[src/rtl/spi_eeprom_pkg.sv]
// Shared definitions for the 25xx-style SPI EEPROM responder and its bus-side bridge.
package spi_eeprom_pkg;

    localparam logic [7:0] SPI_CMD_WRSR  = 8'h01;
    localparam logic [7:0] SPI_CMD_WRITE = 8'h02;
    localparam logic [7:0] SPI_CMD_READ  = 8'h03;
    localparam logic [7:0] SPI_CMD_WRDI  = 8'h04;
    localparam logic [7:0] SPI_CMD_RDSR  = 8'h05;
    localparam logic [7:0] SPI_CMD_WREN  = 8'h06;

    localparam int unsigned STAT_WIP = 0;
    localparam int unsigned STAT_WEL = 1;
    localparam int unsigned STAT_BP0 = 2;
    localparam int unsigned STAT_BP1 = 3;

    typedef enum logic [3:0] {
        S_IDLE,
        S_CMD,
        S_ADDR_HI,
        S_ADDR_LO,
        S_READ_DATA,
        S_WRITE_DATA,
        S_RDSR_OUT,
        S_WRSR_IN,
        S_IGNORE
    } state_e;

    // top2 is the two most significant implemented address bits
    function automatic logic bp_protects(input logic [1:0] bp, input logic [1:0] top2);
        case (bp)
            2'b00:   return 1'b0;
            2'b01:   return top2 == 2'b11;
            2'b10:   return top2[1];
            default: return 1'b1;
        endcase
    endfunction

endpackage

[src/rtl/spi_eeprom_responder_if.sv]
// SPI pin bundle between a bus-side master and the EEPROM responder.
interface spi_eeprom_responder_if;
    logic SPI_SCK;
    logic SPI_CS;
    logic SPI_MOSI;
    logic SPI_MISO;
    logic SPI_MISO_OE;

    modport master (output SPI_SCK, SPI_CS, SPI_MOSI, input SPI_MISO, SPI_MISO_OE);
    modport slave  (input SPI_SCK, SPI_CS, SPI_MOSI, output SPI_MISO, SPI_MISO_OE);
endinterface

[src/rtl/spi_slave_shifter.sv]
// Oversampled SPI slave front end: pin synchronisers, SCK edge detect, byte assembly and MISO shifting.
module spi_slave_shifter (
    input  logic       clk_i,
    input  logic       rst_ni,
    input  logic       sck_i,
    input  logic       cs_i,
    input  logic       mosi_i,
    input  logic       load_req_i,
    input  logic [7:0] load_byte_i,
    output logic       byte_valid_o,
    output logic [7:0] rx_byte_o,
    output logic       cs_high_o,
    output logic       cs_rise_o,
    output logic       miso_o
);
    logic [2:0] sck_q;
    logic [2:0] cs_q;
    logic [1:0] mosi_q;
    logic [2:0] cnt_q;
    logic [6:0] rx_q;
    logic [7:0] tx_q;
    logic       sck_rise;
    logic       sck_fall;

    assign sck_rise  = sck_q[1] & ~sck_q[2];
    assign sck_fall  = ~sck_q[1] & sck_q[2];
    assign cs_high_o = cs_q[1];
    assign cs_rise_o = cs_q[1] & ~cs_q[2];

    // CS high masks any simultaneous SCK edge, so a late edge never completes a byte
    assign byte_valid_o = sck_rise & ~cs_q[1] & (cnt_q == 3'd7);
    assign rx_byte_o    = {rx_q, mosi_q[1]};
    assign miso_o       = tx_q[7];

    always_ff @(posedge clk_i or negedge rst_ni) begin
        if (!rst_ni) begin
            sck_q  <= '0;
            cs_q   <= '1;
            mosi_q <= '0;
            cnt_q  <= '0;
            rx_q   <= '0;
            tx_q   <= '0;
        end else begin
            sck_q  <= {sck_q[1:0], sck_i};
            cs_q   <= {cs_q[1:0], cs_i};
            mosi_q <= {mosi_q[0], mosi_i};
            if (cs_q[1]) begin
                cnt_q <= '0;
                rx_q  <= '0;
                tx_q  <= '0;
            end else begin
                if (sck_rise) begin
                    cnt_q <= cnt_q + 3'd1;
                    rx_q  <= {rx_q[5:0], mosi_q[1]};
                end
                // a falling edge at bit count 0 is the start of a new outgoing byte
                if (sck_fall) begin
                    tx_q <= (load_req_i && cnt_q == 3'd0) ? load_byte_i : {tx_q[6:0], 1'b0};
                end
            end
        end
    end
endmodule

[src/rtl/spi_eeprom_responder.sv]
// 25xx-series serial EEPROM model: command FSM, status register with block protect, byte array.
module spi_eeprom_responder
    import spi_eeprom_pkg::*;
#(
    parameter int unsigned ADDR_W    = 8,
    parameter int unsigned PAGE_SIZE = 16,
    parameter logic [7:0]  INIT_BYTE = 8'hFF
) (
    input  logic                     bus2ip_clk,
    input  logic                     rst_n,
    spi_eeprom_responder_if.slave    spi,
    output logic [7:0]               status_reg,
    output logic                     cmd_done,
    output logic [7:0]               last_cmd
);
    localparam int unsigned DEPTH = 2 ** ADDR_W;
    localparam int unsigned PW    = $clog2(PAGE_SIZE);

    state_e              state_q, state_d;
    logic [ADDR_W-1:0]   addr_q, addr_d;
    logic [7:0]          cmd_q, cmd_d;
    logic                rec_q, rec_d;
    logic                seen_q, seen_d;
    logic                wel_q, wel_d;
    logic [1:0]          bp_q, bp_d;
    logic [7:0]          last_cmd_q, last_cmd_d;
    logic                cmd_done_q, cmd_done_d;
    logic [7:0]          mem_q [DEPTH];
    logic                mem_we;
    logic                byte_valid, cs_high, cs_rise, load_req;
    logic [7:0]          rx_byte, load_byte;

    assign load_req  = (state_q == S_READ_DATA) || (state_q == S_RDSR_OUT);
    assign load_byte = (state_q == S_RDSR_OUT) ? status_reg : mem_q[addr_q];
    assign spi.SPI_MISO_OE = load_req;
    assign cmd_done  = cmd_done_q;
    assign last_cmd  = last_cmd_q;

    spi_slave_shifter u_shifter (
        .clk_i        (bus2ip_clk),
        .rst_ni       (rst_n),
        .sck_i        (spi.SPI_SCK),
        .cs_i         (spi.SPI_CS),
        .mosi_i       (spi.SPI_MOSI),
        .load_req_i   (load_req),
        .load_byte_i  (load_byte),
        .byte_valid_o (byte_valid),
        .rx_byte_o    (rx_byte),
        .cs_high_o    (cs_high),
        .cs_rise_o    (cs_rise),
        .miso_o       (spi.SPI_MISO)
    );

    always_comb begin
        status_reg                    = '0;
        status_reg[STAT_BP1:STAT_BP0] = bp_q;
        status_reg[STAT_WEL]          = wel_q;
        status_reg[STAT_WIP]          = 1'b0;
    end

    always_comb begin
        state_d    = state_q;
        addr_d     = addr_q;
        cmd_d      = cmd_q;
        rec_d      = rec_q;
        seen_d     = seen_q;
        wel_d      = wel_q;
        bp_d       = bp_q;
        last_cmd_d = last_cmd_q;
        cmd_done_d = 1'b0;
        mem_we     = 1'b0;
        if (cs_rise && rec_q) begin
            cmd_done_d = 1'b1;
            last_cmd_d = cmd_q;
            if ((cmd_q == SPI_CMD_WRITE || cmd_q == SPI_CMD_WRSR) && seen_q) wel_d = 1'b0;
        end
        if (cs_high) begin
            state_d = S_IDLE;
            rec_d   = 1'b0;
            seen_d  = 1'b0;
        end else begin
            case (state_q)
                S_IDLE: state_d = S_CMD;
                S_CMD: if (byte_valid) begin
                    cmd_d = rx_byte;
                    rec_d = 1'b1;
                    case (rx_byte)
                        SPI_CMD_READ, SPI_CMD_WRITE: state_d = S_ADDR_HI;
                        SPI_CMD_RDSR: state_d = S_RDSR_OUT;
                        SPI_CMD_WRSR: state_d = S_WRSR_IN;
                        SPI_CMD_WREN: begin wel_d = 1'b1; state_d = S_IGNORE; end
                        SPI_CMD_WRDI: begin wel_d = 1'b0; state_d = S_IGNORE; end
                        default:      begin rec_d = 1'b0; state_d = S_IGNORE; end
                    endcase
                end
                S_ADDR_HI: if (byte_valid) begin
                    addr_d  = ADDR_W'(rx_byte);
                    state_d = S_ADDR_LO;
                end
                // upper received address bits fall off the top here
                S_ADDR_LO: if (byte_valid) begin
                    addr_d  = ADDR_W'({addr_q, rx_byte});
                    state_d = (cmd_q == SPI_CMD_READ) ? S_READ_DATA : S_WRITE_DATA;
                end
                S_READ_DATA: if (byte_valid) addr_d = addr_q + ADDR_W'(1);
                S_WRITE_DATA: if (byte_valid) begin
                    seen_d         = 1'b1;
                    mem_we         = wel_q && !bp_protects(bp_q, addr_q[ADDR_W-1 -: 2]);
                    addr_d[PW-1:0] = addr_q[PW-1:0] + PW'(1);
                end
                S_WRSR_IN: if (byte_valid && !seen_q) begin
                    seen_d = 1'b1;
                    if (wel_q) bp_d = rx_byte[3:2];
                end
                default: ;
            endcase
        end
    end

    always_ff @(posedge bus2ip_clk or negedge rst_n) begin
        if (!rst_n) begin
            state_q    <= S_IDLE;
            addr_q     <= '0;
            cmd_q      <= '0;
            rec_q      <= 1'b0;
            seen_q     <= 1'b0;
            wel_q      <= 1'b0;
            bp_q       <= '0;
            last_cmd_q <= '0;
            cmd_done_q <= 1'b0;
        end else begin
            state_q    <= state_d;
            addr_q     <= addr_d;
            cmd_q      <= cmd_d;
            rec_q      <= rec_d;
            seen_q     <= seen_d;
            wel_q      <= wel_d;
            bp_q       <= bp_d;
            last_cmd_q <= last_cmd_d;
            cmd_done_q <= cmd_done_d;
        end
    end

    always_ff @(posedge bus2ip_clk or negedge rst_n) begin
        if (!rst_n) begin
            for (int unsigned i = 0; i < DEPTH; i++) mem_q[i] <= INIT_BYTE;
        end else if (mem_we) begin
            mem_q[addr_q] <= rx_byte;
        end
    end
endmodule

[src/flat_wrapper.sv]
// flat-port wrapper written by rule: the top's interface ports become plain ports
module spi_eeprom_responder_flat import spi_eeprom_pkg::*;
#(
    parameter int unsigned ADDR_W    = 8,
    parameter int unsigned PAGE_SIZE = 16,
    parameter logic [7:0]  INIT_BYTE = 8'hFF
)
  (bus2ip_clk, rst_n, status_reg, cmd_done, last_cmd, spi_SPI_SCK, spi_SPI_CS, spi_SPI_MOSI, spi_SPI_MISO, spi_SPI_MISO_OE);
  spi_eeprom_responder_if spi_i ();
  input  logic bus2ip_clk;
  input  logic rst_n;
  output logic [7:0] status_reg;
  output logic cmd_done;
  output logic [7:0] last_cmd;
  input wire logic [$bits(spi_i.SPI_SCK)-1:0] spi_SPI_SCK;
  input wire logic [$bits(spi_i.SPI_CS)-1:0] spi_SPI_CS;
  input wire logic [$bits(spi_i.SPI_MOSI)-1:0] spi_SPI_MOSI;
  output wire logic [$bits(spi_i.SPI_MISO)-1:0] spi_SPI_MISO;
  output wire logic [$bits(spi_i.SPI_MISO_OE)-1:0] spi_SPI_MISO_OE;
  assign spi_i.SPI_SCK = spi_SPI_SCK;
  assign spi_i.SPI_CS = spi_SPI_CS;
  assign spi_i.SPI_MOSI = spi_SPI_MOSI;
  assign spi_SPI_MISO = spi_i.SPI_MISO;
  assign spi_SPI_MISO_OE = spi_i.SPI_MISO_OE;
  spi_eeprom_responder #(.ADDR_W(ADDR_W), .PAGE_SIZE(PAGE_SIZE), .INIT_BYTE(INIT_BYTE)) u_core (.bus2ip_clk(bus2ip_clk), .rst_n(rst_n), .spi(spi_i), .status_reg(status_reg), .cmd_done(cmd_done), .last_cmd(last_cmd));
endmodule
[config.mk]
export PLATFORM = ihp-sg13g2
export DESIGN_NAME = spi_eeprom_responder_flat
export DESIGN_NICKNAME = d
export VERILOG_FILES = /design/src/rtl/spi_eeprom_pkg.sv /design/src/rtl/spi_eeprom_responder_if.sv /design/src/rtl/spi_slave_shifter.sv /design/src/rtl/spi_eeprom_responder.sv /design/src/flat_wrapper.sv
export SDC_FILE = /design/constraint.sdc
export NUM_CORES = 2
export LEC_CHECK = 0
export BUFFER_PORTS_ARGS = -buffer_cell sg13g2_buf_4
export CORE_UTILIZATION = 45
export DETAILED_ROUTE_END_ITERATION = 7
export PLACE_DENSITY = 0.73
export SYNTH_ARGS = -nofsm -noshare
export SYNTH_HDL_FRONTEND = slang
export SYNTH_SLANG_ARGS = --single-unit
[constraint.sdc]
create_clock -name bus2ip_clk -period 4.4 [get_ports bus2ip_clk]
set_input_delay 0.22 -clock bus2ip_clk [delete_from_list [all_inputs] [get_ports bus2ip_clk]]
set_output_delay 0.22 -clock bus2ip_clk [all_outputs]
set_load 0.005 [all_outputs]
==> flow_summary.yaml <==
run_status:
  status: "finished, violations left"
  violations: "max-fanout violations"
clock_network:
  cts_tree: "done"
  clock_latency_ps: 460
  clk_pin_slew_ps: 30
  clockBufferDepth: 4
  cts.sinks: 2108
  root_buffer: "buf_16"
  numCtsBuffers: 345
  htreeDepth: 6
  cts_setup_buffers: 0
worst_setup_path:
  critical_path.cell_chain: "buf_2, buf_1, buf_1, buf_1, buf_1, mux4_1, mux4_1, nor2_1, or3_1, nor4_1, a22oi_1"
  max_stage_delay_ps: 400
  crit_top_cell: "buf_1"
  crit_type: "register to register"
  path_max_fanout: 8
  cp_data_required_time_ps: 4710
  end_kind: "register"
  arrival_ps: 3570
  critPathLaunchType: "register"
  slowest_stage: "buf_1"
logic_synthesis:
  yosys.area.top_type_share_pct: 56.7
  ys_seq_elements: 2108
  synth.distinct_cells: 35
  avgSynthCellArea_sq_um: 20.0
  synth_ff_type: "dfrbpq_1"
  yosys_warnings: 1
  synth_area_leaders: "dfrbpq_1 (57%), mux4_1 (11%), o21ai_1 (11%)"
  yosys.cell_count.top_type: "nand2_1"
  syn_area_sq_um: 182000
  synth_common_cells: "nand2_1 (2,343), o21ai_1 (2,175), dfrbpq_1 (2,108)"
  netlist_instances: 9086
  ys_seq_area_share_pct: 56.7
  synth_area_leader_cell: "dfrbpq_1"
floorplanning:
  die_area_sq_um: 451000
  die_w_um: 671
  initial_core_util_pct: 45.4
  n_tap_cell: 0
  die_h_um: 671
  ios: 24
  design.core.area_sq_um: 401000
  num_rows: 167
global_route:
  grt_first_pass_wirelength_um: 609000
  antenna_found_initial: 2
  grt_max_degree: 17
  gr-usage-all-layers_pct: 11.6
  gr-total-overflow: 0
  grt_pass1_vias: 74300
run:
  drv_cap: 0
drt:
  ant_nets: 0
  wire_per_inst_um: 42.2
  metal3WireLength_um: 182000
  vias: 76300
  wl_metal4_um: 38400
  drt-initial-drc-count: 6912
  vias_per_cell: 7.66
  drt-metal2-wl_um: 195000
  drc_errors: 0
  drt_pass1_iterations: 5
  wl_um: 421000
power_and_ir_drop:
  cellPowerDensity_nw_per_um2: 227
  irDropWorstVdd_mv: 10.8
  cellLeakagePower_nw: 14200
  power_w: 0.0447
timing:
  skew_ps: 18.0
  finalSetupTns_ps: 0
  worst_pin_slew_ps: 972
  finalHoldViolCount: 0
  drv_fanout: 1
  fin_crit_sh_pct: 74.0
  clock.fmax_mhz: 307
  min_period_ps: 3260
  slew_headroom_pct: 61.2
  setup_viol: 0
  rsz0062_at_grt: "no"
  slew_viol_final: 0
hold_path:
  hold_path_class: "input port to async pin"
finish:
  area_growth_pct: 8.21
  n_antenna_cell: 0
  nNetsFinal: 9944
  drive_gt1_share_pct: 4.43
place:
  port_buffers: 18
  dp_hpwl_um: 323000
  gp_congestion: 0.635
[cells in the final DEF (no fill, tap or decap)]
master / Yosys / routed
or2_1: 27 / 27
nand3_1: 35 / 35
mux2_1: 83 / 83
nand2_2: 10 / 10
xnor2_1: 2 / 2
mux4_1: 521 / 521
nand2b_1: 74 / 74
tielo: 1 / 5
nand3b_1: 8 / 8
buf_2: 174 / 25
buf_4: 488 / 22
or4_1: 15 / 15
a22oi_1: 39 / 39
a221oi_1: 31 / 31
buf_16: 1 / 369
nor2b_1: 19 / 19
and4_1: 4 / 4
nand4_1: 15 / 15
nor2_1: 136 / 136
nand2_1: 2343 / 2343
buf_1: 327 / 1552
nor3_2: 3 / 3
and2_1: 18 / 18
inv_1: 43 / 43
nor4_1: 43 / 43
a21oi_1: 48 / 48
or3_1: 16 / 16
dlygate4sd3_1: 0 / 3
o21ai_1: 2175 / 2175
nor2_2: 11 / 11
xor2_1: 3 / 3
dfrbpq_1: 2108 / 2108
a21o_1: 9 / 9
and3_1: 5 / 5
nor3_1: 141 / 141
inv_4: 0 / 1
[worst max-delay path, delay by kind of cell (launching register included)]
| kind | cells | cell delay (ps) |
|---|---|---|
| flops | 1 | 330 |
| simple gates | 3 | 540 |
| mux | 2 | 450 |
| buf+inv | 5 | 1640 |
| compound gates | 1 | 140 |
[per-layer routing]
metal / share of wire [%] / GRT usage, %
Metal2: 46 / 26.9
Metal3: 43 / 18.1
Metal4: 9.1 / 1.89
Metal5: 1.3 / 0.401
[where the power goes]
group	switching, W	internal [W]
logic	0.000379	0.0000813
clock network	0.00601	0.0122
registers	0.0000125	0.0260
total	0.00640	0.0382
[through the flow]
stage / setup slack (ps) / hold slack (ps) / instance area, sq um / std cells / utilization, %
finish: 1140 / 160 / 197000 / 9962 / 49.1
detailed placement: 1220 / 188 / 180000 / 9589 / 44.9
global placement: 1250 / 190 / 180000 / 9589 / 44.9
global route: 1010 / 17.1 / 197000 / 9962 / 49.1
floorplan: 2770 / 184 / 182000 / 9090 / -
CTS: 1210 / 10.3 / 197000 / 9962 / 49.1
[what timing repair did]
item,4_1_cts,5_1_grt
hold buffers,3,0
hold endpoints to repair,3,0
gates resized for setup,0,0
endpoints found under the setup margin,0,0
[kinds of logic after synthesis]
kind of cell / Yosys count / synth area share (%)
AO/OA/AOI/OAI: 2302 / 11.6
XOR/XNOR: 5 / 0.0398
buffers and inverters: 1143 / 7.64
flip-flops: 2108 / 56.7
multiplexers: 604 / 11.7
other: 1 / 0.00398
AND/OR/NAND/NOR: 2923 / 12.3
[sequential cells by signal, summed over array words and instances (netlist names)]
register	cells
u_core.u_shifter.mosi_q	2
u_core.u_shifter.sck_q	3
u_core.bp_q	2
u_core.wel_q	1
u_core.mem_q	2048
u_core.cmd_q	8
u_core.addr_q	8
u_core.cmd_done	1
u_core.u_shifter.tx_q	8
u_core.u_shifter.cnt_q	3
u_core.u_shifter.cs_q	3
u_core.last_cmd	8
u_core.seen_q	1
u_core.state_q	4
u_core.rec_q	1
u_core.u_shifter.rx_q	7
[worst paths after layout]
path / from / endpoint / slack, ps / depth (start not counted)
setup / recovery: u_core.addr_q[0] / u_core.u_shifter.tx_q[3] / 1140 / 11
hold / removal: rst_n / u_core.mem_q[334] / 160 / 2
setup reg to reg: u_core.addr_q[0] / u_core.u_shifter.tx_q[3] / 1140 / 11
hold reg to reg: u_core.u_shifter.cs_q[0] / u_core.u_shifter.cs_q[1] / 200 / 0
max in group asynchronous: rst_n / u_core.mem_q[1871] / 2860 / 8
min in group bus2ip_clk: u_core.u_shifter.cs_q[0] / u_core.u_shifter.cs_q[1] / 200 / 0
[layout make-up]
cell class / count / area (sq um)
fill: 21100 / 204000
sequential: 2108 / 103000
multi-input combinational: 5834 / 65000
clock buffer: 369 / 16700
timing repair buffer: 1602 / 11900
inverter: 43 / 234
tie: 5 / 36.3
clock inverter: 1 / 10.9
No activity file was read; power rests on OpenSTA's default activity.
